Note: the PDK is modified. The flow below ran on IHP SG13G2 with a modified .lib file, in which the cells' delays, pin capacitances and power were randomly rescaled. The results are therefore not those of the original IHP SG13G2. The other PDK files (.lef, .gds, wire RC) are unchanged.

==> config.mk <==
export PLATFORM = ihp-sg13g2
export DESIGN_NAME = ex_operand_stage
export DESIGN_NICKNAME = d
export VERILOG_FILES = /design/src/rtl/ex_operand_stage_pkg.sv /design/src/rtl/ex_operand_stage_operand_forward.sv /design/src/rtl/ex_operand_stage.sv
export SDC_FILE = /design/constraint.sdc
export NUM_CORES = 1
export LEC_CHECK = 0
export BUFFER_PORTS_ARGS = -buffer_cell sg13g2_buf_2
export CORE_MARGIN = 20
export CORE_UTILIZATION = 45
export CTS_CLUSTER_SIZE = 8
export DETAILED_ROUTE_END_ITERATION = 7
export LIB_FILES = /design/modified/sg13g2_stdcell_typ_1p20V_25C.lib
export PLACE_DENSITY = 0.82
export SLEW_MARGIN = 20
export SYNTH_ARGS = -nofsm -noshare
export SYNTH_HDL_FRONTEND = slang
export SYNTH_SLANG_ARGS = --single-unit
export TNS_END_PERCENT = 1
==> constraint.sdc <==
create_clock -name clk -period 1.7 [get_ports clk]
set_input_delay 0.17 -clock clk [delete_from_list [all_inputs] [get_ports clk]]
set_output_delay 0.17 -clock clk [all_outputs]
set_load 0.01 [all_outputs]
==> src/rtl/ex_operand_stage_pkg.sv <==
// rtl/ex_operand_stage_pkg.sv - shared datapath encodings for the operand stage
package ex_operand_stage_pkg;

    localparam int unsigned XLEN    = 32;
    localparam int unsigned REG_AW  = 5;
    localparam int unsigned STALL_W = 16;

    typedef enum logic [2:0] {
        ALU_ADD = 3'b000,
        ALU_SUB = 3'b001,
        ALU_AND = 3'b010,
        ALU_OR  = 3'b011,
        ALU_XOR = 3'b100,
        ALU_SLT = 3'b101
    } alu_op_e;

    typedef enum logic [1:0] {
        FWD_REG = 2'b00,
        FWD_MEM = 2'b01,
        FWD_EX  = 2'b10
    } fwd_sel_e;

    // Counter that sticks at all-ones instead of wrapping.
    function automatic logic [STALL_W-1:0] sat_inc(input logic [STALL_W-1:0] v);
        return (v == {STALL_W{1'b1}}) ? v : v + 1'b1;
    endfunction

endpackage

==> src/rtl/ex_operand_stage_operand_forward.sv <==
// rtl/ex_operand_stage_operand_forward.sv - bypass mux for one source operand
module operand_forward
    import ex_operand_stage_pkg::*;
(
    input  logic [REG_AW-1:0] src_addr_i,
    input  logic [XLEN-1:0]   rf_data_i,
    input  logic              ex_valid_i,
    input  logic              ex_reg_write_i,
    input  logic              ex_mem_read_i,
    input  logic [REG_AW-1:0] ex_rd_addr_i,
    input  logic [XLEN-1:0]   ex_result_i,
    input  logic              mem_reg_write_i,
    input  logic [REG_AW-1:0] mem_rd_addr_i,
    input  logic [XLEN-1:0]   mem_result_i,
    output logic [XLEN-1:0]   fwd_data_o
);

    fwd_sel_e sel;

    // A load in EX has no data yet; the load-use bubble covers that case.
    always_comb begin
        sel = FWD_REG;
        if (src_addr_i != '0) begin
            if (ex_valid_i && ex_reg_write_i && !ex_mem_read_i && (ex_rd_addr_i == src_addr_i))
                sel = FWD_EX;
            else if (mem_reg_write_i && (mem_rd_addr_i == src_addr_i))
                sel = FWD_MEM;
        end
    end

    always_comb begin
        fwd_data_o = rf_data_i;
        case (sel)
            FWD_EX:  fwd_data_o = ex_result_i;
            FWD_MEM: fwd_data_o = mem_result_i;
            default: fwd_data_o = rf_data_i;
        endcase
    end

endmodule

==> src/rtl/ex_operand_stage.sv <==
// rtl/ex_operand_stage.sv - ID/EX operand register with forwarding and load-use stall
module ex_operand_stage
    import ex_operand_stage_pkg::*;
(
    input  logic               clk,
    input  logic               rst,
    input  logic               id_valid,
    output logic               id_ready,
    input  logic [REG_AW-1:0]  id_rs1_addr,
    input  logic [REG_AW-1:0]  id_rs2_addr,
    input  logic [XLEN-1:0]    id_rs1_data,
    input  logic [XLEN-1:0]    id_rs2_data,
    input  logic [XLEN-1:0]    id_imm,
    input  logic [REG_AW-1:0]  id_rd_addr,
    input  logic               id_alu_src,
    input  logic [2:0]         id_alu_control,
    input  logic               id_reg_write,
    input  logic               id_mem_read,
    input  logic               flush,
    input  logic               ex_ready,
    input  logic [XLEN-1:0]    ex_alu_result,
    input  logic [REG_AW-1:0]  mem_rd_addr,
    input  logic               mem_reg_write,
    input  logic [XLEN-1:0]    mem_result,
    output logic               ex_valid,
    output logic [XLEN-1:0]    ex_a,
    output logic [XLEN-1:0]    ex_b,
    output logic [XLEN-1:0]    ex_store_data,
    output logic [2:0]         ex_alu_control,
    output logic [REG_AW-1:0]  ex_rd_addr,
    output logic               ex_reg_write,
    output logic               ex_mem_read,
    output logic [STALL_W-1:0] stall_count
);

    logic               ex_valid_q, ex_valid_d;
    logic [XLEN-1:0]    ex_a_q, ex_a_d;
    logic [XLEN-1:0]    ex_b_q, ex_b_d;
    logic [XLEN-1:0]    ex_sd_q, ex_sd_d;
    logic [2:0]         ex_ctl_q, ex_ctl_d;
    logic [REG_AW-1:0]  ex_rd_q, ex_rd_d;
    logic               ex_rw_q, ex_rw_d;
    logic               ex_mr_q, ex_mr_d;
    logic [STALL_W-1:0] stall_q, stall_d;

    logic            load_use;
    logic            hold;
    logic [XLEN-1:0] fwd_rs1;
    logic [XLEN-1:0] fwd_rs2;

    assign load_use = ex_valid_q & ex_mr_q & (ex_rd_q != '0) & id_valid &
                      ((id_rs1_addr == ex_rd_q) | (id_rs2_addr == ex_rd_q));
    assign hold     = ex_valid_q & ~ex_ready;
    assign id_ready = (~ex_valid_q | ex_ready) & ~load_use & ~flush;

    operand_forward u_fwd_rs1 (
        .src_addr_i      (id_rs1_addr),
        .rf_data_i       (id_rs1_data),
        .ex_valid_i      (ex_valid_q),
        .ex_reg_write_i  (ex_rw_q),
        .ex_mem_read_i   (ex_mr_q),
        .ex_rd_addr_i    (ex_rd_q),
        .ex_result_i     (ex_alu_result),
        .mem_reg_write_i (mem_reg_write),
        .mem_rd_addr_i   (mem_rd_addr),
        .mem_result_i    (mem_result),
        .fwd_data_o      (fwd_rs1)
    );

    operand_forward u_fwd_rs2 (
        .src_addr_i      (id_rs2_addr),
        .rf_data_i       (id_rs2_data),
        .ex_valid_i      (ex_valid_q),
        .ex_reg_write_i  (ex_rw_q),
        .ex_mem_read_i   (ex_mr_q),
        .ex_rd_addr_i    (ex_rd_q),
        .ex_result_i     (ex_alu_result),
        .mem_reg_write_i (mem_reg_write),
        .mem_rd_addr_i   (mem_rd_addr),
        .mem_result_i    (mem_result),
        .fwd_data_o      (fwd_rs2)
    );

    // Flush beats hold, hold beats bubble, bubble beats capture.
    always_comb begin
        ex_valid_d = ex_valid_q;
        ex_a_d     = ex_a_q;
        ex_b_d     = ex_b_q;
        ex_sd_d    = ex_sd_q;
        ex_ctl_d   = ex_ctl_q;
        ex_rd_d    = ex_rd_q;
        ex_rw_d    = ex_rw_q;
        ex_mr_d    = ex_mr_q;
        stall_d    = stall_q;
        if (flush) begin
            ex_valid_d = 1'b0;
            ex_rw_d    = 1'b0;
            ex_mr_d    = 1'b0;
        end else if (!hold) begin
            if (load_use) begin
                ex_valid_d = 1'b0;
                ex_rw_d    = 1'b0;
                ex_mr_d    = 1'b0;
                stall_d    = sat_inc(stall_q);
            end else if (id_valid) begin
                ex_valid_d = 1'b1;
                ex_a_d     = fwd_rs1;
                ex_b_d     = id_alu_src ? id_imm : fwd_rs2;
                ex_sd_d    = fwd_rs2;
                ex_ctl_d   = id_alu_control;
                ex_rd_d    = id_rd_addr;
                ex_rw_d    = id_reg_write;
                ex_mr_d    = id_mem_read;
            end else begin
                ex_valid_d = 1'b0;
                ex_rw_d    = 1'b0;
                ex_mr_d    = 1'b0;
            end
        end
    end

    always_ff @(posedge clk or negedge rst) begin
        if (!rst) begin
            ex_valid_q <= 1'b0;
            ex_a_q     <= '0;
            ex_b_q     <= '0;
            ex_sd_q    <= '0;
            ex_ctl_q   <= ALU_ADD;
            ex_rd_q    <= '0;
            ex_rw_q    <= 1'b0;
            ex_mr_q    <= 1'b0;
            stall_q    <= '0;
        end else begin
            ex_valid_q <= ex_valid_d;
            ex_a_q     <= ex_a_d;
            ex_b_q     <= ex_b_d;
            ex_sd_q    <= ex_sd_d;
            ex_ctl_q   <= ex_ctl_d;
            ex_rd_q    <= ex_rd_d;
            ex_rw_q    <= ex_rw_d;
            ex_mr_q    <= ex_mr_d;
            stall_q    <= stall_d;
        end
    end

    assign ex_valid       = ex_valid_q;
    assign ex_a           = ex_a_q;
    assign ex_b           = ex_b_q;
    assign ex_store_data  = ex_sd_q;
    assign ex_alu_control = ex_ctl_q;
    assign ex_rd_addr     = ex_rd_q;
    assign ex_reg_write   = ex_rw_q;
    assign ex_mem_read    = ex_mr_q;
    assign stall_count    = stall_q;

endmodule

==> ihp-sg13g2_excerpts/config.mk <==
# Some lines of ihp-sg13g2/config.mk
# A value set with ?= is a default, which the design's own settings replace.
export DONT_USE_CELLS += \
sg13g2_lgcp_1 \
sg13g2_sighold \
sg13g2_slgcp_1 \
sg13g2_dfrbp_2
export CORE_MARGIN ?= 17.5
export PLACE_DENSITY ?= 0.65
export MIN_ROUTING_LAYER    ?= Metal2
export MAX_ROUTING_LAYER    ?= Metal5
==> ihp-sg13g2_excerpts/tech.lef <==
# Some lines of ihp-sg13g2/lef/sg13g2_tech.lef
LAYER Metal2
  TYPE ROUTING ;
  DIRECTION VERTICAL ;
  PITCH 0.48 ;
  WIDTH 0.20 ;
END Metal2
LAYER Metal3
  TYPE ROUTING ;
  DIRECTION HORIZONTAL ;
  PITCH 0.42 ;
  WIDTH 0.20 ;
END Metal3
LAYER Metal4
  TYPE ROUTING ;
  DIRECTION VERTICAL ;
  PITCH 0.48 ;
  WIDTH 0.20 ;
END Metal4
LAYER Metal5
  TYPE ROUTING ;
  DIRECTION HORIZONTAL ;
  PITCH 0.42 ;
  WIDTH 0.20 ;
END Metal5
# Some lines of ihp-sg13g2/lef/sg13g2_stdcell.lef
SITE CoreSite
  CLASS CORE ;
  SIZE 0.48 BY 3.78 ;
END CoreSite
==> ihp-sg13g2_excerpts/setRC.tcl <==
# Some lines of ihp-sg13g2/setRC.tcl
# Resistance in kohm and capacitance in pF, per um of wire. Final timing uses extracted values instead.
set_layer_rc -layer Metal2 -resistance 2.53519E-03 -capacitance 1.69121E-04
set_layer_rc -layer Metal3 -resistance 1.54329E-03 -capacitance 1.82832E-04
set_layer_rc -layer Metal4 -resistance 6.31424E-04 -capacitance 1.66454E-04
set_layer_rc -layer Metal5 -resistance 6.84051E-04 -capacitance 8.57431E-05
set_wire_rc -signal -resistance 2.07259E-03 -capacitance 1.73072E-04
set_wire_rc -clock -resistance 2.48603E-03 -capacitance 1.44812E-04
==> ihp-sg13g2_excerpts/modified/cells.lib <==
/* modified .lib: these are not the original PDK's values */
/* Excerpt of the modified library that the flow read. Cells: for some kinds of gate, the type with
   the most total area after synthesis of the first run. Some cells of the worst setup path after
   synthesis of the first run are included. Some of that path's arcs have their delay table, with
   only the index points near the path's slews and loads. Of an arc's conditions, only those that
   set its delay on the path are kept. Further tables are examples, with their first few index
   points only. Everything else is left out. */
/* /design/modified/sg13g2_stdcell_typ_1p20V_25C.lib (modified) */
library (sg13g2_stdcell_typ_1p20V_25C) {
  delay_model : table_lookup;
  capacitive_load_unit (1,pf);
  leakage_power_unit : "1pW";
  time_unit : "1ns";
  voltage_unit : "1V";
  input_threshold_pct_fall : 50;
  input_threshold_pct_rise : 50;
  nom_voltage : 1.2;
  output_threshold_pct_fall : 50;
  output_threshold_pct_rise : 50;
  slew_lower_threshold_pct_fall : 20;
  slew_lower_threshold_pct_rise : 20;
  slew_upper_threshold_pct_fall : 80;
  slew_upper_threshold_pct_rise : 80;
  power_lut_template (POWER_7x7ds1) {
    variable_1 : input_transition_time;
    variable_2 : total_output_net_capacitance;
  }
  lu_table_template (TIMING_DELAY_7x7ds1) {
    variable_1 : input_net_transition;
    variable_2 : total_output_net_capacitance;
  }
  power_lut_template (passive_POWER_7x1ds1) {
    variable_1 : input_transition_time;
  }
  cell (sg13g2_a221oi_1) {
    area : 14.5152;
    cell_leakage_power : 296.769;
    pin (Y) {
      direction : "output";
      function : "!((A1*A2)+(B1*B2)+C1)";
      internal_power () {
        related_pin : "C1";
        rise_power (POWER_7x7ds1) {
          index_1 ("0.0186, 0.0966, 0.174");
          index_2 ("0.001, 0.0234, 0.039");
          values ( \
            "0.00542552, 0.00588042, 0.00588193", \
            "0.00521693, 0.0055325, 0.00558285", \
            "0.00541288, 0.00553971, 0.00549622" \
          );
        }
      }
    }
    pin (A1) {
      direction : "input";
      capacitance : 0.0033522;
      rise_capacitance : 0.00332361;
      fall_capacitance : 0.00338079;
    }
    pin (A2) {
      direction : "input";
      capacitance : 0.00339279;
      rise_capacitance : 0.00344736;
      fall_capacitance : 0.00333823;
    }
    pin (B1) {
      direction : "input";
      capacitance : 0.00330472;
      rise_capacitance : 0.00329532;
      fall_capacitance : 0.00331412;
    }
    pin (B2) {
      direction : "input";
      capacitance : 0.00341327;
      rise_capacitance : 0.00348633;
      fall_capacitance : 0.00334021;
    }
    pin (C1) {
      direction : "input";
      capacitance : 0.00322717;
      rise_capacitance : 0.00331471;
      fall_capacitance : 0.00313963;
    }
  }
  cell (sg13g2_a22oi_1) {
    area : 10.8486;
    pin (Y) {
      direction : "output";
      function : "!((A1*A2)+(B1*B2))";
      timing () {
        related_pin : "A1";
        timing_sense : negative_unate;
        timing_type : combinational;
        when : "(A2 * B1)";
        cell_fall (TIMING_DELAY_7x7ds1) {
          index_1 ("0.3294, 0.6408, 1.263");
          index_2 ("0.001, 0.0234");
          values ( \
            "0.204017, 0.454472", \
            "0.269369, 0.600435", \
            "0.356615, 0.808469" \
          );
        }
      }
    }
    pin (A1) {
      direction : "input";
      capacitance : 0.00350708;
      rise_capacitance : 0.00348104;
      fall_capacitance : 0.00353311;
    }
    pin (A2) {
      direction : "input";
      capacitance : 0.00349813;
      rise_capacitance : 0.00355618;
      fall_capacitance : 0.00344009;
    }
    pin (B1) {
      direction : "input";
      capacitance : 0.00343279;
      rise_capacitance : 0.00358781;
      fall_capacitance : 0.00327779;
    }
    pin (B2) {
      direction : "input";
      capacitance : 0.00340739;
      rise_capacitance : 0.00347903;
      fall_capacitance : 0.00333576;
    }
  }
  cell (sg13g2_and2_1) {
    area : 9.072;
    cell_leakage_power : 279.348;
    pin (X) {
      direction : "output";
      function : "(A*B)";
      timing () {
        related_pin : "A";
        timing_sense : positive_unate;
        timing_type : combinational;
        cell_rise (TIMING_DELAY_7x7ds1) {
          index_1 ("0.0186, 0.0966, 0.174");
          index_2 ("0.001, 0.0234");
          values ( \
            "0.0636456, 0.129679", \
            "0.0945477, 0.161515", \
            "0.114827, 0.182587" \
          );
        }
      }
    }
    pin (A) {
      direction : "input";
      capacitance : 0.00355958;
      rise_capacitance : 0.00356212;
      fall_capacitance : 0.00355704;
    }
    pin (B) {
      direction : "input";
      capacitance : 0.00355057;
      rise_capacitance : 0.0036253;
      fall_capacitance : 0.00347584;
    }
  }
  cell (sg13g2_buf_2) {
    area : 9.072;
    cell_leakage_power : 221.485;
    pin (X) {
      direction : "output";
      function : "A";
      timing () {
        related_pin : "A";
        timing_sense : positive_unate;
        timing_type : combinational;
        cell_rise (TIMING_DELAY_7x7ds1) {
          index_1 ("0.0186, 0.0966, 0.174, 0.3294");
          index_2 ("0.001, 0.0468, 0.078");
          values ( \
            "0.0504615, 0.113582, 0.15297", \
            "0.0841576, 0.148251, 0.187596", \
            "0.10596, 0.171386, 0.210792", \
            "0.137513, 0.206745, 0.245509" \
          );
        }
      }
    }
    pin (A) {
      direction : "input";
      capacitance : 0.00256687;
      rise_capacitance : 0.00260974;
      fall_capacitance : 0.00252401;
    }
  }
  cell (sg13g2_dfrbpq_1) {
    area : 48.9888;
    cell_leakage_power : 878.088;
    pin (Q) {
      direction : "output";
      function : "IQ";
      timing () {
        related_pin : "CLK";
        timing_sense : non_unate;
        timing_type : rising_edge;
        cell_fall (TIMING_DELAY_7x7ds1) {
          index_1 ("0.0186, 0.0966, 0.174");
          index_2 ("0.0234, 0.039");
          values ( \
            "0.276036, 0.321725", \
            "0.325846, 0.371716", \
            "0.359181, 0.405001" \
          );
        }
      }
    }
    pin (CLK) {
      direction : "input";
      capacitance : 0.00329592;
      rise_capacitance : 0.00353353;
      fall_capacitance : 0.00301871;
      internal_power () {
        rise_power (passive_POWER_7x1ds1) {
          index_1 ("0.0186, 0.0966");
          values ( \
            "0.0110468, 0.0106605" \
          );
        }
      }
    }
    pin (D) {
      direction : "input";
      capacitance : 0.00168935;
      rise_capacitance : 0.00167734;
      fall_capacitance : 0.00170137;
    }
    pin (RESET_B) {
      direction : "input";
      capacitance : 0.00605313;
      rise_capacitance : 0.00606494;
      fall_capacitance : 0.00604327;
    }
    ff (IQ,IQN) {
      clear : "RESET_B'";
      clocked_on : "CLK";
      next_state : "D";
    }
  }
  cell (sg13g2_inv_1) {
    area : 5.4432;
    cell_leakage_power : 110.256;
    pin (Y) {
      direction : "output";
      function : "!(A)";
      timing () {
        related_pin : "A";
        timing_sense : negative_unate;
        timing_type : combinational;
        cell_rise (TIMING_DELAY_7x7ds1) {
          index_1 ("0.0186, 0.0966");
          index_2 ("0.001, 0.0234");
          values ( \
            "0.0189195, 0.0781051", \
            "0.0366467, 0.117189" \
          );
        }
      }
    }
    pin (A) {
      direction : "input";
      capacitance : 0.00364166;
      rise_capacitance : 0.00370738;
      fall_capacitance : 0.00357595;
    }
  }
  cell (sg13g2_mux2_1) {
    area : 18.144;
    cell_leakage_power : 660.189;
    pin (X) {
      direction : "output";
      function : "(!S*A0)+(S*A1)";
      timing () {
        related_pin : "S";
        timing_sense : negative_unate;
        timing_type : combinational;
        when : "(A0 * !A1)";
        cell_fall (TIMING_DELAY_7x7ds1) {
          index_1 ("0.0966, 0.174, 0.3294");
          index_2 ("0.001, 0.0234, 0.039");
          values ( \
            "0.196071, 0.271317, 0.31264", \
            "0.220323, 0.295434, 0.336928", \
            "0.255111, 0.33033, 0.37171" \
          );
        }
      }
    }
    pin (A0) {
      direction : "input";
      capacitance : 0.0035313;
      rise_capacitance : 0.00358522;
      fall_capacitance : 0.00347736;
    }
    pin (A1) {
      direction : "input";
      capacitance : 0.00366345;
      rise_capacitance : 0.00371716;
      fall_capacitance : 0.00360975;
    }
    pin (S) {
      direction : "input";
      capacitance : 0.00641389;
      rise_capacitance : 0.00647267;
      fall_capacitance : 0.00635512;
    }
  }
  cell (sg13g2_nand2_1) {
    area : 7.2576;
    cell_leakage_power : 166.553;
    pin (Y) {
      direction : "output";
      function : "!(A*B)";
      timing () {
        related_pin : "A";
        timing_sense : negative_unate;
        timing_type : combinational;
        cell_rise (TIMING_DELAY_7x7ds1) {
          index_1 ("0.0186, 0.0966");
          index_2 ("0.001, 0.0234, 0.039");
          values ( \
            "0.0261257, 0.0998893, 0.14961", \
            "0.0502614, 0.14894, 0.200435" \
          );
        }
      }
    }
    pin (A) {
      direction : "input";
      capacitance : 0.0041846;
      rise_capacitance : 0.00424508;
      fall_capacitance : 0.00412412;
    }
    pin (B) {
      direction : "input";
      capacitance : 0.00431827;
      rise_capacitance : 0.00448924;
      fall_capacitance : 0.00414729;
    }
  }
  cell (sg13g2_nor2_1) {
    area : 7.2576;
    cell_leakage_power : 101.167;
    pin (Y) {
      direction : "output";
      function : "!(A+B)";
      timing () {
        related_pin : "A";
        timing_sense : negative_unate;
        timing_type : combinational;
        cell_rise (TIMING_DELAY_7x7ds1) {
          index_1 ("0.0186, 0.0966, 0.174");
          index_2 ("0.001, 0.0234, 0.039");
          values ( \
            "0.0423674, 0.174646, 0.265323", \
            "0.0662667, 0.20608, 0.297062", \
            "0.0792527, 0.233508, 0.32565" \
          );
        }
      }
    }
    pin (A) {
      direction : "input";
      capacitance : 0.00297987;
      rise_capacitance : 0.00295194;
      fall_capacitance : 0.0030078;
    }
    pin (B) {
      direction : "input";
      capacitance : 0.00286068;
      rise_capacitance : 0.00293291;
      fall_capacitance : 0.00278843;
    }
  }
  cell (sg13g2_o21ai_1) {
    area : 9.072;
    cell_leakage_power : 292.538;
    pin (Y) {
      direction : "output";
      function : "!((A1+A2)*B1)";
      timing () {
        related_pin : "B1";
        timing_sense : negative_unate;
        timing_type : combinational;
        when : "(!A1 * A2)";
        cell_rise (TIMING_DELAY_7x7ds1) {
          index_1 ("0.0186, 0.0966, 0.174");
          index_2 ("0.001, 0.0234");
          values ( \
            "0.0249007, 0.0986698", \
            "0.0474924, 0.139893", \
            "0.0593867, 0.174278" \
          );
        }
      }
      internal_power () {
        related_pin : "B1";
        rise_power (POWER_7x7ds1) {
          index_1 ("0.0186, 0.0966, 0.174");
          index_2 ("0.001, 0.0234, 0.039");
          values ( \
            "0.00172614, 0.00224959, 0.00224182", \
            "0.00156982, 0.00200902, 0.00204874", \
            "0.00172095, 0.00186158, 0.00200056" \
          );
        }
      }
    }
    pin (A1) {
      direction : "input";
      capacitance : 0.00461902;
      rise_capacitance : 0.00474593;
      fall_capacitance : 0.00449212;
    }
    pin (A2) {
      direction : "input";
      capacitance : 0.00457662;
      rise_capacitance : 0.00483273;
      fall_capacitance : 0.00432051;
    }
    pin (B1) {
      direction : "input";
      capacitance : 0.00439719;
      rise_capacitance : 0.00452048;
      fall_capacitance : 0.00427391;
    }
  }
  cell (sg13g2_or2_1) {
    area : 9.072;
    cell_leakage_power : 222.896;
    pin (X) {
      direction : "output";
      function : "(A+B)";
      timing () {
        related_pin : "A";
        timing_sense : positive_unate;
        timing_type : combinational;
        cell_rise (TIMING_DELAY_7x7ds1) {
          index_1 ("0.0186, 0.0966, 0.174");
          index_2 ("0.001, 0.0234, 0.039");
          values ( \
            "0.059185, 0.128458, 0.174063", \
            "0.0982069, 0.168029, 0.21369", \
            "0.123372, 0.194107, 0.239724" \
          );
        }
      }
    }
    pin (A) {
      direction : "input";
      capacitance : 0.00318469;
      rise_capacitance : 0.0031725;
      fall_capacitance : 0.00319687;
    }
    pin (B) {
      direction : "input";
      capacitance : 0.00296328;
      rise_capacitance : 0.00303016;
      fall_capacitance : 0.0028964;
    }
  }
  cell (sg13g2_xnor2_1) {
    area : 14.5152;
    cell_leakage_power : 484.97;
    pin (Y) {
      direction : "output";
      function : "!(A^B)";
    }
    pin (A) {
      direction : "input";
      capacitance : 0.00556557;
      rise_capacitance : 0.00559843;
      fall_capacitance : 0.00553271;
    }
    pin (B) {
      direction : "input";
      capacitance : 0.00503743;
      rise_capacitance : 0.00505851;
      fall_capacitance : 0.00501634;
    }
  }
  cell (sg13g2_xor2_1) {
    area : 14.5152;
    pin (X) {
      direction : "output";
      function : "(A^B)";
      timing () {
        related_pin : "A";
        timing_sense : positive_unate;
        timing_type : combinational;
        when : "!B";
        cell_fall (TIMING_DELAY_7x7ds1) {
          index_1 ("0.0966, 0.174");
          index_2 ("0.001, 0.0234");
          values ( \
            "0.159717, 0.245407", \
            "0.186352, 0.274415" \
          );
        }
      }
    }
    pin (A) {
      direction : "input";
      capacitance : 0.00568782;
      rise_capacitance : 0.00575551;
      fall_capacitance : 0.00562011;
    }
    pin (B) {
      direction : "input";
      capacitance : 0.00508425;
      rise_capacitance : 0.0051646;
      fall_capacitance : 0.00500391;
    }
  }
}
# results with the modified .lib
# Yosys cells after proc, flatten, opt, wreduce, memory -nomap -nowiden

Cells that the tools add are included.
W data, S select, Z words.

Bits in registers: 123
Output and inout port bits: 124
Word-level logic and storage cells: 70
Input port bits: 192

Mux-type cells: 21
Equal/unequal tests: 12
Bitwise operators: 15
Add/subtract/negate cells: 1
Reduce and logical (&&, ||, !) cells: 12

Operator list:

| kind                    | count |
|---|---|
| $pmux W32 S2            | 2 |
| $mux W32                | 1 |
| $eq A5 B5 Y1            | 6 |
| $add A16 B1 Y16 const B | 1 |
| $eq A16 B16 Y1 const B  | 1 |
| $reduce_bool A5 Y1      | 3 |
| $mux W1                 | 14 |
| $mux W2                 | 4 |
| $reduce_and A4 Y1       | 2 |
| $and A1 B1 Y1           | 7 |
| $logic_and A1 B1 Y1     | 6 |
| $not A1 Y1              | 6 |
| $eq A2 B1 Y1 const B    | 2 |
| $eq A2 B2 Y1 const B    | 2 |
| $ne A2 B2 Y1 const B    | 1 |
| $or A1 B1 Y1            | 2 |
| $logic_not A1 Y1        | 1 |

# Logic depth before layout (Yosys ltp)

Gate-level depths: netlist of the first run.

Word-level depth: 8
Depth in mapped cells: 10
Depth with buffers taken out: 6

# Modules after synthesis

From an unflattened synthesis of the first run, not the netlist that was laid out.

Cell total of the unflattened synthesis: 768
Area, all modules: 14,042.8 µm²

By module, submodules not included:

| module           | area an instance (µm²) | cells an instance | times used |
|---|---|---|---|
| ex_operand_stage | 9,995.5                | 372               | 1 |
| operand_forward  | 2,023.7                | 198               | 2 |

# Least setup slack after synthesis of the first run

Ideal clock, no wire load.

Kind: flip-flop to flip-flop
Start: register ex_rd_q[2] (netlist: ex_rd_addr[2])
End: register ex_b_q[10] (netlist: ex_b[10])
Clock period less this slack: 1.878 ns
Setup time: 0.172 ns
Buffers on the path: 3
Slack: -0.178 ns
Cell stages (with the launch flop): 10
Arrival: 1.706 ns
Path through: dfrbpq_1 -> xor2_1 -> a221oi_1 -> a22oi_1 -> buf_2 -> o21ai_1 -> buf_2 -> buf_2 -> mux2_1 -> o21ai_1

Cells in the longest elaborated chain, start to end: 7

RTL lines:

| item                                                | line                                                           | text |
|---|---|---|
| start, declared                                     | ex_operand_stage.sv:41                                         | `logic [REG_AW-1:0] ex_rd_q, ex_rd_d;` |
| start signal, assigned                              | ex_operand_stage.sv:139                                        | `ex_rd_q <= ex_rd_d;` |
| $eq A5 B5 Y1                                        | ex_operand_stage_operand_forward.sv:24, ex_operand_stage.sv:52 |  |
| $logic_and A1 B1 Y1                                 | ex_operand_stage_operand_forward.sv:24                         | `if (ex_valid_i && ex_reg_write_i && !ex_mem_read_i && (ex_rd_addr_i == src_addr_i))` |
| $mux W2                                             | ex_operand_stage_operand_forward.sv:24                         |  |
| $mux W2                                             | ex_operand_stage_operand_forward.sv:23                         | `if (src_addr_i != '0) begin` |
| $eq A2 B1 Y1 / $eq A2 B2 Y1 (equally long branches) | ex_operand_stage_operand_forward.sv:33                         | `case (sel)` |
| $pmux W32 S2                                        | ex_operand_stage_operand_forward.sv:33                         |  |
| $mux W32                                            | ex_operand_stage.sv:108                                        | `ex_b_d = id_alu_src ? id_imm : fwd_rs2;` |
| end signal, assigned                                | ex_operand_stage.sv:126                                        | `ex_b_q <= '0;` |
| end signal, assigned                                | ex_operand_stage.sv:136                                        | `ex_b_q <= ex_b_d;` |
| end, declared                                       | ex_operand_stage.sv:38                                         | `logic [XLEN-1:0] ex_b_q, ex_b_d;` |

Several ways; a longest one is shown, not always the timed one.
A chain may end at the register's enable or synchronous reset.

# Worst setup path in the final report of the first run

Start: register ex_rd_q[0] (netlist: ex_rd_addr[0])
End: register ex_a_q[14] (netlist: ex_a[14])

Cells in the longest elaborated chain, start to end: 6

RTL lines:

| item                                                        | line                                                                                   | text |
|---|---|---|
| $eq A5 B5 Y1 / $reduce_bool A5 Y1 (equally long branches)   | ex_operand_stage_operand_forward.sv:24, ex_operand_stage.sv:52, ex_operand_stage.sv:51 |  |
| $logic_and A1 B1 Y1 / $and A1 B1 Y1 (equally long branches) | ex_operand_stage_operand_forward.sv:24, ex_operand_stage.sv:51                         |  |
| $mux W2 / $and A1 B1 Y1 (equally long branches)             | ex_operand_stage_operand_forward.sv:24, ex_operand_stage.sv:51                         |  |
| $mux W2 / $and A1 B1 Y1 (equally long branches)             | ex_operand_stage_operand_forward.sv:23, ex_operand_stage.sv:51                         |  |
| $eq A2 B1 Y1, or another cell as far along                  | ex_operand_stage_operand_forward.sv:33                                                 |  |
| $pmux W32 S2 / $reduce_and A4 Y1 (equally long branches)    | n/a                                                                                    |  |
| end signal, assigned                                        | ex_operand_stage.sv:125                                                                | `ex_a_q <= '0;` |
| end signal, assigned                                        | ex_operand_stage.sv:135                                                                | `ex_a_q <= ex_a_d;` |
| end, declared                                               | ex_operand_stage.sv:37                                                                 | `logic [XLEN-1:0] ex_a_q, ex_a_d;` |

Several ways; a longest one is shown, not always the timed one.

# Use of the excerpt's cells after synthesis of the first run

Instances and area:

| cell type                     | count | total area (µm²) |
|---|---|---|
| dfrbpq_1                      | 123   | 6,025.6 |
| a221oi_1                      | 66    | 958.0 |
| o21ai_1                       | 100   | 907.2 |
| nand2_1                       | 103   | 747.5 |
| mux2_1                        | 41    | 743.9 |
| inv_1                         | 70    | 381.0 |
| and2_1                        | 37    | 335.7 |
| nor2_1                        | 40    | 290.3 |
| buf_2                         | 25    | 226.8 |
| xnor2_1                       | 15    | 217.7 |
| xor2_1                        | 15    | 217.7 |
| a22oi_1                       | 1     | 10.8 |
| or2_1                         | 1     | 9.1 |
| types not in the excerpt (16) | 75    | 811.0 |
| all cells                     | 712   | 11,882.5 |

# Cell delays on the worst setup path before layout of the first run

Ideal clock, no wire load.

Kind: flip-flop to flip-flop
Clock arrival at the launching flip-flop: 0.0000 ns

Arcs:

| cell type | arc      | transitions  | input transition (ns) | load capacitance (pF) | cell delay (ns) | output arrival (ns) |
|---|---|---|---|---|---|---|
| dfrbpq_1  | CLK to Q | rise to fall | 0.0000                | 0.0272                | 0.2752          | 0.2752 |
| xor2_1    | A to X   | fall to fall | 0.1187                | 0.0031                | 0.1756          | 0.4508 |
| a221oi_1  | C1 to Y  | fall to rise | 0.0759                | 0.0119                | 0.2682          | 0.7190 |
| a22oi_1   | A1 to Y  | rise to fall | 0.3527                | 0.0025                | 0.2264          | 0.9454 |
| buf_2     | A to X   | fall to fall | 0.1578                | 0.0207                | 0.1294          | 1.0748 |
| o21ai_1   | A1 to Y  | fall to rise | 0.0435                | 0.0026                | 0.0829          | 1.1577 |
| buf_2     | A to X   | rise to rise | 0.1009                | 0.0366                | 0.1352          | 1.2929 |
| buf_2     | A to X   | rise to rise | 0.0769                | 0.0647                | 0.1621          | 1.4550 |
| mux2_1    | S to X   | rise to fall | 0.1264                | 0.0043                | 0.2164          | 1.6714 |
| o21ai_1   | B1 to Y  | fall to rise | 0.0452                | 0.0017                | 0.0350          | 1.7064 |

Arrival: 1.7064 ns
Required time: 1.5282 ns
Slack: -0.1782 ns

# results with the modified .lib
==> results of run 1 <==
logic make-up (layout without fill, tap and decap cells):
| logic type | Yosys count | in the layout | synth area share, % |
|---|---|---|---|
| buffers and inverters | 124 | 661 | 7.85 |
| DFF | 123 | 123 | 50.7 |
| AOI/OAI and AO/OA | 170 | 170 | 16.1 |
| muxes | 41 | 41 | 6.26 |
| xor gates and xnor gates | 30 | 30 | 3.66 |
| and+or+nand+nor | 224 | 224 | 15.4 |
worst max-delay path by stage:
stage,startpoint,to,slack (ps),depth (start not counted)
finish,ex_rd_addr[0],ex_a[14],-220,11
global route,ex_rd_addr[2],ex_b[22],-260,10
CTS,ex_rd_addr[2],ex_b[13],-140,10
detailed placement,id_rs2_addr[1],ex_store_data[2],-140,11
global placement,id_rs2_addr[1],ex_b[12],-110,11
floorplan,ex_rd_addr[2],ex_b[10],-70,8
power groups by stage:
stage	Clock (uW)	Combinational, uW	Sequential [uW]
after floorplan	0	608	4660
after global placement	0	1560	4580
after detailed placement	0	1590	4590
after CTS	4560	1640	4570
after global routing	4710	1770	4600
final	4540	1650	4580
critical path, cell delays in order (launching register included):
cell      delay, ps
dfrbpq_2        250
buf_2            70
xor2_1          150
nor4_2          160
buf_2           110
nand4_1         170
and2_2          170
buf_8            80
buf_16           70
buf_16           70
a221oi_1        320
o21ai_1         130
repair_timing:
action | in CTS | in global routing
endpoints found under the setup margin | 108 | 121
pin swaps | 45 | 22
setup buffers | 12 | 2
endpoints found under the hold margin | 1 | 0
hold buffers | 1 | 0
gates resized for setup | 38 | 20
layout by cell type (no fill, tap or decap), types with 2 or more instances in the layout:
cell      count
nand2_1     100
buf_8        68
nor4_2        3
xnor2_1      15
nand2_2       3
mux2_1       41
buf_4        18
nor2_1       38
xor2_1       15
buf_1       105
nand2b_1      6
o21ai_1     100
nor2_2        2
dfrbpq_2      5
a221oi_1     66
and4_1        4
nor2b_1       4
buf_2       374
buf_16       19
nand3_1      10
dfrbpq_1    118
and2_1       35
and2_2        2
nand4_1       7
inv_1        75
nor4_1        5
sequential cells by signal, indices dropped and copies added, names as in the netlist:
register,flops
ex_b,32
ex_valid,1
ex_alu_control,3
stall_count,16
ex_reg_write,1
ex_store_data,32
ex_mem_read,1
ex_rd_addr,5
ex_a,32
per-layer routing:
metal	track usage, %	vias to the layer above	part of all wire (%)
Metal1	-	3627	-
Metal2	30.3	3266	51
Metal3	19.1	278	44
Metal4	0.418	3	4.8
Metal5	0	-	0.016
metrics by stage:
stage / total power [uW] / cells
2_1_floorplan: 5270 / 712
3_3_place_gp: 6130 / 1179
3_5_place_dp: 6180 / 1179
4_1_cts: 10800 / 1247
5_1_grt: 11100 / 1249
6_report: 10800 / 1249
area by class of cell:
cell class | instances | area share [%]
Clock inverter | 5 | 0.148
Multi-Input combinational cell | 465 | 27.2
Sequential cell | 123 | 32.9
Clock buffer | 50 | 8.24
Timing Repair Buffer | 535 | 29.4
Inverter | 71 | 2.14
==> run_results.csv, run 1 <==
group,metric,value,unit
logic_synthesis,yosys_warnings,1,
timing,period_minus_slack,1920,ps
logic_synthesis,ys_seq_elements,123,
final_layout,nNetsFinal,1437,
timing,worstMarginPinSlew,338,ps
critical_path,worstReg2RegEnd,"ex_a[14]",
logic_synthesis,yosysSeqAreaShare,50.7,%
timing,setup_tns,-10470,ps
clock_tree,cts.clk_slew.worst_paths,20,ps
timing,fmax,0.520,GHz
logic_synthesis,syn-num-nets,904,
global_route,grt-ovfl-total,0,
logic_synthesis,yosys-top-cells-area,"dfrbpq_1 (51%), a221oi_1 (8.1%), o21ai_1 (7.6%)",
timing,drv_fanout,1,
power_and_ir_drop,sw_frac_of_total,19.4,%
power_and_ir_drop,intPower,8670,uW
clock_tree,cts_root_buf,"buf_8",
floorplanning,die_h,202,um
placed_design,dpl_cell_area,0.0164,mm^2
clock_tree,clk_latency,330,ps
final_layout,multi_input_area,0.00498,mm^2
timing,holdWs,30.7,ps
global_route,grt_pass1_wl,55.8,mm
critical_path,path_class,"reg2reg",
power_and_ir_drop,irDropWorstVdd,0.0101,V
clock_tree,cts_buffers,49,
critical_path,rrSetupSlack,-220,ps
logic_synthesis,post-synth-top-count-cell,"dfrbpq_1",
global_route,antenna_found_initial,0,
global_route,grt_max_degree,17,
power_and_ir_drop,clkPwrFrac,42.2,%
final_layout,fin_area,0.0183,mm^2
outcome,failed_checks,"fanout limit, setup timing",
timing,setup_violations,110,
critical_path,r2r_cells,11,
logic_synthesis,yosys.area.top_type,"dfrbpq_1",
final_layout,seqCellArea,0.00603,mm^2
routing,drt_iter0_drc,513,
placed_design,place_ws,-142,ps
routing,wl_metal2,19.5,mm
routing,wl_metal4,1.80,mm
clock_tree,cts_htree_levels,5,
final_layout,diodes,0,
floorplanning,coreArea,0.0258,mm^2
final_layout,layout-drive-gt1-share,39.9,%
critical_path,arrival,2070,ps
power_and_ir_drop,pwr-share-comb,15.3,%
logic_synthesis,synth.cell_area,0.0119,mm^2
timing,setup_slack,-223,ps
power_and_ir_drop,p_seq_share,42.5,%
floorplanning,nWellTaps,0,
logic_synthesis,synth_flop_cell,"dfrbpq_1",
routing,vias_per_cell,5.74,
routing,metal3_length,16.7,mm
routing,vias,7174,
timing,skew,14.1,ps
routing,first_pass_iters,5,
placed_design,finalWeightedCongestion,0.635,
global_route,grt_pass1_vias,7357,
placed_design,numPortBuffers,315,
clock_tree,clockBufferDepth,3,
routing,drt-total-wl,38.0,mm
flow_run,drv_cap,0,
timing,rsz0062_at_grt,"yes",
logic_synthesis,yosysUniqueCellTypes,29,
global_route,grt_use_total,12.1,%
routing,routedWlPerCell,30.4,um
routing,final_antenna_net_count,0,
min_path,hold_class,"in2reg",
floorplanning,boundaryPins,316,
critical_path,startpoint_type,"flop",
critical_path,crit_fanout,8,
power_and_ir_drop,p_sw,2090,uW
floorplanning,fp.dieW,202,um
min_path,min_path_cells,3,
clock_tree,cts_tree,"done",
final_layout,fin_util,71.2,%
logic_synthesis,ys_top_cells_by_count,"dfrbpq_1 (123), nand2_1 (103), o21ai_1 (100)",
logic_synthesis,synth_top_area_share,50.7,%
outcome,status,"complete, but fails checks",
timing,hold_violations,0,
critical_path,setup.worst_path.end_class,"flop",
floorplanning,start_util,46.1,%
logic_synthesis,synth.avg_cell_area,16.7,um^2
floorplanning,die-area,0.0410,mm^2
final_layout,num-fill-cells,1176,
timing,period_share,113,%
min_path,holdPathEnd,"ex_mem_read",
power_and_ir_drop,power_per_cell_area,587,mW/mm^2
critical_path,required,1850,ps
clock_tree,cts_sinks,123,
logic_synthesis,syn_inst,712,
critical_path,reg2reg_from,"ex_rd_addr[0]",
floorplanning,rows,42,
placed_design,dp_hpwl,30.0,mm
timing,slew_headroom,86.5,%
power_and_ir_drop,p_leak,1.08,uW
routing,drc,0,
timing,slew_viol_final,0,
final_layout,area_delta_synth_final,54.3,%
min_path,hold_start,"id_mem_read",
Power figures use the tool's default switching activity.
==> run 2: changes to the inputs <==
--- a/config.mk
+++ b/config.mk
@@ -5,13 +5,14 @@
 export SDC_FILE = /design/constraint.sdc
 export NUM_CORES = 1
 export LEC_CHECK = 0
-export BUFFER_PORTS_ARGS = -buffer_cell sg13g2_buf_2
+export CORE_ASPECT_RATIO = 1.5
 export CORE_MARGIN = 20
-export CORE_UTILIZATION = 45
+export CORE_UTILIZATION = 55
 export CTS_CLUSTER_SIZE = 8
 export DETAILED_ROUTE_END_ITERATION = 7
+export DONT_BUFFER_PORTS = 1
 export LIB_FILES = /design/modified/sg13g2_stdcell_typ_1p20V_25C.lib
-export PLACE_DENSITY = 0.82
+export PLACE_DENSITY = 0.76
 export SLEW_MARGIN = 20
 export SYNTH_ARGS = -nofsm -noshare
 export SYNTH_HDL_FRONTEND = slang
==> constraint.sdc (replaced) <==
create_clock -name clk -period 2 [get_ports clk]
set_input_delay 0.2 -clock clk [delete_from_list [all_inputs] [get_ports clk]]
set_output_delay 0.2 -clock clk [all_outputs]
set_load 0.01 [all_outputs]
# results with the modified .lib
==> run 2 against run 1 <==
Against the previous run:
- clock power down 15%
- sequential share of layout area up 9.9 points
- cell count down 33%
- sequential power down 12%
- combinational power down 59%
- cell area down 23%
- first-iteration DRC count up 5.1%
- setup slack better by 260 ps
- maximum frequency down 1.9%
- count of clock-buffer cells in the layout down 1
- the run ends with fanout limit unresolved
- largest power group unchanged
- sequential cell count unchanged
==> run_results.csv, run 2 (synthesis results as in run 1) <==
group,metric,value,unit
final_layout,diodes,0,
floorplanning,fp.dieW,160,um
clock_tree,cts_htree_levels,5,
timing,slew_viol_final,0,
timing,slew_headroom,82.1,%
clock_tree,cts_tree,"done",
routing,vias,6061,
clock_tree,cts.clk_slew.worst_paths,20,ps
critical_path,setup.worst_path.end_class,"flop",
timing,hold_violations,0,
global_route,grt_use_total,12.7,%
global_route,antenna_found_initial,0,
clock_tree,clk_latency,320,ps
final_layout,final_cell_mix,"dfrbpq_1 (121), nand2_1 (102), o21ai_1 (100), inv_1 (75), buf_1 (73)",
global_route,grt_max_degree,124,
placed_design,numPortBuffers,0,
clock_tree,clockBufferDepth,3,
power_and_ir_drop,power_per_cell_area,607,mW/mm^2
final_layout,layout-drive-gt1-share,12.8,%
timing,fmax,0.510,GHz
clock_tree,cts_buffers,49,
floorplanning,rows,46,
floorplanning,die_h,220,um
global_route,grt_pass1_vias,5692,
global_route,grt-ovfl-total,0,
timing,rsz0062_at_grt,"yes",
placed_design,finalWeightedCongestion,0.645,
power_and_ir_drop,finalPower,8540,uW
outcome,status,"complete, but fails checks",
final_layout,fin_cells,835,
critical_path,arrival,2110,ps
clock_tree,cts_sinks,123,
placed_design,place_ws,-59.2,ps
timing,skew,9.76,ps
routing,drc,0,
timing,period_minus_slack,1960,ps
routing,vias_per_cell,7.26,
final_layout,area_delta_synth_final,18.4,%
global_route,grt_pass1_wl,48.7,mm
outcome,failed_checks,"fanout limit",
timing,drv_fanout,1,
timing,setup_violations,0,
power_and_ir_drop,irDropWorstVdd,0.0120,V
min_path,hold_class,"in2async",
routing,drt-total-wl,33.9,mm
timing,holdWs,16.0,ps
floorplanning,start_util,57.2,%
critical_path,path_class,"reg2reg",
floorplanning,nWellTaps,0,
flow_run,drv_cap,0,
floorplanning,boundaryPins,316,
timing,setup_slack,38.9,ps
clock_tree,cts_root_buf,"buf_8",
power_and_ir_drop,p_leak,0.947,uW
floorplanning,die-area,0.0352,mm^2
routing,final_antenna_net_count,0,
critical_path,crit_fanout,8,
routing,drt_iter0_drc,539,
critical_path,startpoint_type,"flop",
critical_path,required,2150,ps
final_layout,nNetsFinal,1024,
timing,period_share,98.1,%
routing,routedWlPerCell,40.7,um
floorplanning,coreArea,0.0208,mm^2
timing,worstMarginPinSlew,449,ps
placed_design,dp_cells,766,
routing,first_pass_iters,5,
placed_design,dp_hpwl,26.5,mm
final_layout,final_common_cell,"dfrbpq_1",
==> run 2: cell types whose count changed in the layout (fill, tap and decap cells not counted), sizes merged <==
cell  delta
buf    -414
==> run 2: metal layers <==
metal | wire length (um) | GRT usage, % | up-vias
Metal5 | 13 | 0 | -
Metal4 | 2030 | 0.452 | 5
Metal3 | 14700 | 18.6 | 328
Metal2 | 17200 | 33.5 | 2919
Metal1 | - | - | 2809
==> run 2: final timing paths <==
| check | startpoint | slack, ps | endpoint | depth (start not counted) |
|---|---|---|---|---|
| setup reg to reg | ex_rd_addr[2] | 40 | ex_a[19] | 11 |
| min in group clk | id_mem_read | 20 | ex_mem_read | 2 |
| setup / recovery | ex_rd_addr[2] | 40 | ex_a[19] | 11 |
| hold reg to reg | ex_store_data[9] | 420 | ex_store_data[9] | 2 |
| hold / removal | rst | 20 | stall_count[8] | 0 |
| max in group asynchronous | rst | 1790 | ex_a[1] | 0 |
==> run 2: repair_timing <==
item | 4_1_cts | 5_1_grt
hold buffers | 1 | 0
setup buffers | 2 | 12
resized for setup | 4 | 19
pin swaps | 4 | 16
setup endpoints to repair | 35 | 93
endpoints found under the hold margin | 1 | 0
==> run 2: cell type report <==
| class | instances | area, um^2 |
|---|---|---|
| clock buffers | 49 | 1500 |
| clock inverters | 5 | 27.2 |
| fillers | 945 | 6720 |
| inverters | 71 | 392 |
| multi-input cells | 465 | 4950 |
| flip-flops and latches | 123 | 6030 |
| repair buffers | 122 | 1160 |
==> run 2: where the power goes <==
part	internal [uW]	total, uW	switching (uW)
Combinational	363	677	314
Clock	2850	3840	991
Sequential	3750	4030	277
Total	6960	8540	1580
==> run 2: per-stage QoR <==
step	setup TNS [ps]	instance area (um^2)	utilization, %
finish	0	14100	67.7
global route	-50.7	14100	67.7
CTS	0	13900	67.0
detailed placement	-517	12300	59.4
global placement	0	12300	59.4
floorplan	0	11900	-
==> run 2: worst max-delay path: stages (launching register included) <==
cell and delay [ps]:
dfrbpq_2 250, xor2_1 160, a221oi_1 230, buf_1 130, buf_1 80, nand4_1 140, and2_2 130, buf_1 100
buf_4 110, buf_4 100, a221oi_1 290, o21ai_1 100
==> run 3: changes to the inputs <==
--- a/config.mk
+++ b/config.mk
@@ -7,14 +7,15 @@
 export LEC_CHECK = 0
 export CORE_ASPECT_RATIO = 1.5
 export CORE_MARGIN = 20
-export CORE_UTILIZATION = 55
+export CORE_UTILIZATION = 50
 export CTS_CLUSTER_SIZE = 8
 export DETAILED_ROUTE_END_ITERATION = 7
 export DONT_BUFFER_PORTS = 1
 export LIB_FILES = /design/modified/sg13g2_stdcell_typ_1p20V_25C.lib
-export PLACE_DENSITY = 0.76
+export PLACE_DENSITY = 0.7
 export SLEW_MARGIN = 20
 export SYNTH_ARGS = -nofsm -noshare
 export SYNTH_HDL_FRONTEND = slang
+export SYNTH_HIERARCHICAL = 1
 export SYNTH_SLANG_ARGS = --single-unit
 export TNS_END_PERCENT = 1
# results with the modified .lib
==> run 3 against run 2 <==
Against the previous run:
- the run ends with fanout limit, setup timing unresolved
- total power increased by 3.4%
- synthesized area is 18% higher
- maximum frequency decreased by 2.9%
- critical path type unchanged
==> run_results.csv, run 3 <==
group,metric,value,unit
logic_synthesis,yosys.area.top_type,"dfrbpq_1",
clock_tree,cts.clk_slew.worst_paths,20,ps
timing,fmax,0.495,GHz
clock_tree,cts_tree,"done",
critical_path,r2r_cells,11,
routing,drt_iter0_drc,418,
logic_synthesis,yosys_warnings,5,
routing,wl_metal4,1.44,mm
timing,hold_violations,0,
critical_path,startpoint_type,"flop",
global_route,grt_max_degree,124,
routing,drc,0,
routing,drt-total-wl,35.6,mm
logic_synthesis,synth_top_area_share,42.9,%
timing,slew_headroom,86.3,%
timing,rsz0062_at_grt,"yes",
final_layout,area_delta_synth_final,13.4,%
timing,holdWs,31.0,ps
routing,vias,6104,
logic_synthesis,yosysUniqueCellTypes,30,
floorplanning,die-area,0.0434,mm^2
floorplanning,die_h,245,um
timing,period_minus_slack,2020,ps
logic_synthesis,syn-num-nets,960,
global_route,grt-ovfl-total,0,
critical_path,required,2150,ps
logic_synthesis,yosys-top-cells-area,"dfrbpq_1 (43%), mux2_1 (26%), inv_1 (5.3%)",
outcome,status,"complete, but fails checks",
placed_design,finalWeightedCongestion,0.633,
power_and_ir_drop,power_per_cell_area,554,mW/mm^2
timing,period_share,101,%
logic_synthesis,synth.cell_area,0.0140,mm^2
critical_path,crit_fanout,8,
power_and_ir_drop,irDropWorstVdd,0.0101,V
placed_design,dp_hpwl,28.8,mm
timing,slew_viol_final,0,
logic_synthesis,syn_inst,768,
routing,wl_metal2,18.2,mm
clock_tree,clockBufferDepth,3,
logic_synthesis,yosysSeqAreaShare,42.9,%
floorplanning,fp.dieW,177,um
global_route,grt_use_total,10.7,%
clock_tree,clk_latency,310,ps
power_and_ir_drop,p_leak,1.53,uW
final_layout,layout-drive-gt1-share,12.1,%
critical_path,arrival,2170,ps
min_path,hold_class,"in2async",
routing,first_pass_iters,5,
global_route,antenna_found_initial,0,
final_layout,nNetsFinal,1081,
flow_run,drv_cap,0,
routing,final_antenna_net_count,0,
critical_path,path_class,"reg2reg",
floorplanning,boundaryPins,316,
routing,maxUsedRoutingLayer,"Metal5",
placed_design,numPortBuffers,0,
routing,vias_per_cell,6.84,
global_route,grt_pass1_vias,6042,
timing,skew,3.47,ps
clock_tree,cts_sinks,123,
power_and_ir_drop,finalPower,8830,uW
clock_tree,cts_htree_levels,5,
floorplanning,start_util,51.4,%
logic_synthesis,ys_top_cells_by_count,"mux2_1 (202), inv_1 (136), dfrbpq_1 (123)",
final_layout,final_cell_mix,"mux2_1 (202), inv_1 (141), dfrbpq_1 (122), buf_1 (75), nor3_1 (67)",
timing,worstMarginPinSlew,343,ps
logic_synthesis,ys_seq_elements,123,
routing,routedWlPerCell,39.9,um
clock_tree,cts_buffers,49,
floorplanning,nWellTaps,0,
clock_tree,cts_root_buf,"buf_8",
final_layout,diodes,0,
critical_path,setup.worst_path.end_class,"flop",
global_route,grt_pass1_wl,51.0,mm
logic_synthesis,synth.avg_cell_area,18.3,um^2
timing,drv_fanout,1,
timing,setup_slack,-19.7,ps
floorplanning,coreArea,0.0273,mm^2
routing,metal3_length,15.9,mm
floorplanning,rows,53,
timing,setup_violations,2,
logic_synthesis,post-synth-top-count-cell,"mux2_1",
logic_synthesis,synth_flop_cell,"dfrbpq_1",
final_layout,final_common_cell,"mux2_1",
outcome,failed_checks,"fanout limit, setup timing",
## run 3: worst paths after layout
path | slack (ps) | start | end
max in group asynchronous | 1800 | rst | ex_store_data[23]
worst min-delay path | 30 | rst | stall_count[0]
min in group clk | 50 | id_rd_addr[2] | ex_rd_addr[2]
worst min register to register | 460 | stall_count[10] | stall_count[10]
worst max register to register | -20 | ex_rd_addr[0] | ex_b[6]
worst max-delay path | -20 | ex_rd_addr[0] | ex_b[6]
## run 3: logic make-up (layout without fill, tap and decap cells)
kind of cell	Yosys count	in the layout	share of synthesized area (%)
buffers and inverters	193	317	11.6
DFF	123	123	42.9
muxes	202	202	26.1
AOI/OAI and AO/OA	76	76	5.81
and+or+nand+nor	131	131	9.12
xor gates and xnor gates	43	43	4.44
## run 3: routing by layer
layer	track usage [%]	vias to the layer above
Metal1	-	2975
Metal2	27.2	2899
Metal5	0	-
Metal4	0.338	6
Metal3	16.5	224
## run 3: timing repair
action	4_1_cts	5_1_grt
setup buffers	2	10
endpoints found under the hold margin	3	0
pin swaps	10	29
hold buffers	3	0
endpoints found under the setup margin	21	84
gates resized for setup	2	24
## run 3: power by group
group,internal [uW],switching (uW)
Combinational,584,284
Clock,2850,1020
Sequential,3790,309
## run 3: layout make-up
cell class	instances	area [um^2]
fill	1356	11400
multi-input combinational	452	6410
sequential	123	6030
clock buffer	49	1500
timing repair buffer	127	1220
inverter	136	740
clock inverter	5	27.2
## run 3: critical path, cell delays in order (launching register included)
cell,delay [ps]
dfrbpq_1,230
xor2_1,150
nor4_2,180
nand4_1,180
buf_2,110
buf_1,70
buf_8,90
buf_1,120
mux2_1,170
a22oi_1,250
mux2_1,190
mux2_1,110
## run 3: through the flow
stage,utilization [%],setup WS [ps],instances,cell area [um^2],setup TNS [ps]
finish,58.3,-19.7,892,15900,-27.4
global route,58.3,-172,892,15900,-5910
CTS,57.5,-18.9,882,15700,-54.8
detailed placement,51.7,-99.6,823,14100,-471
global placement,51.7,-64.0,823,14100,-528
floorplan,-,156,768,14000,0
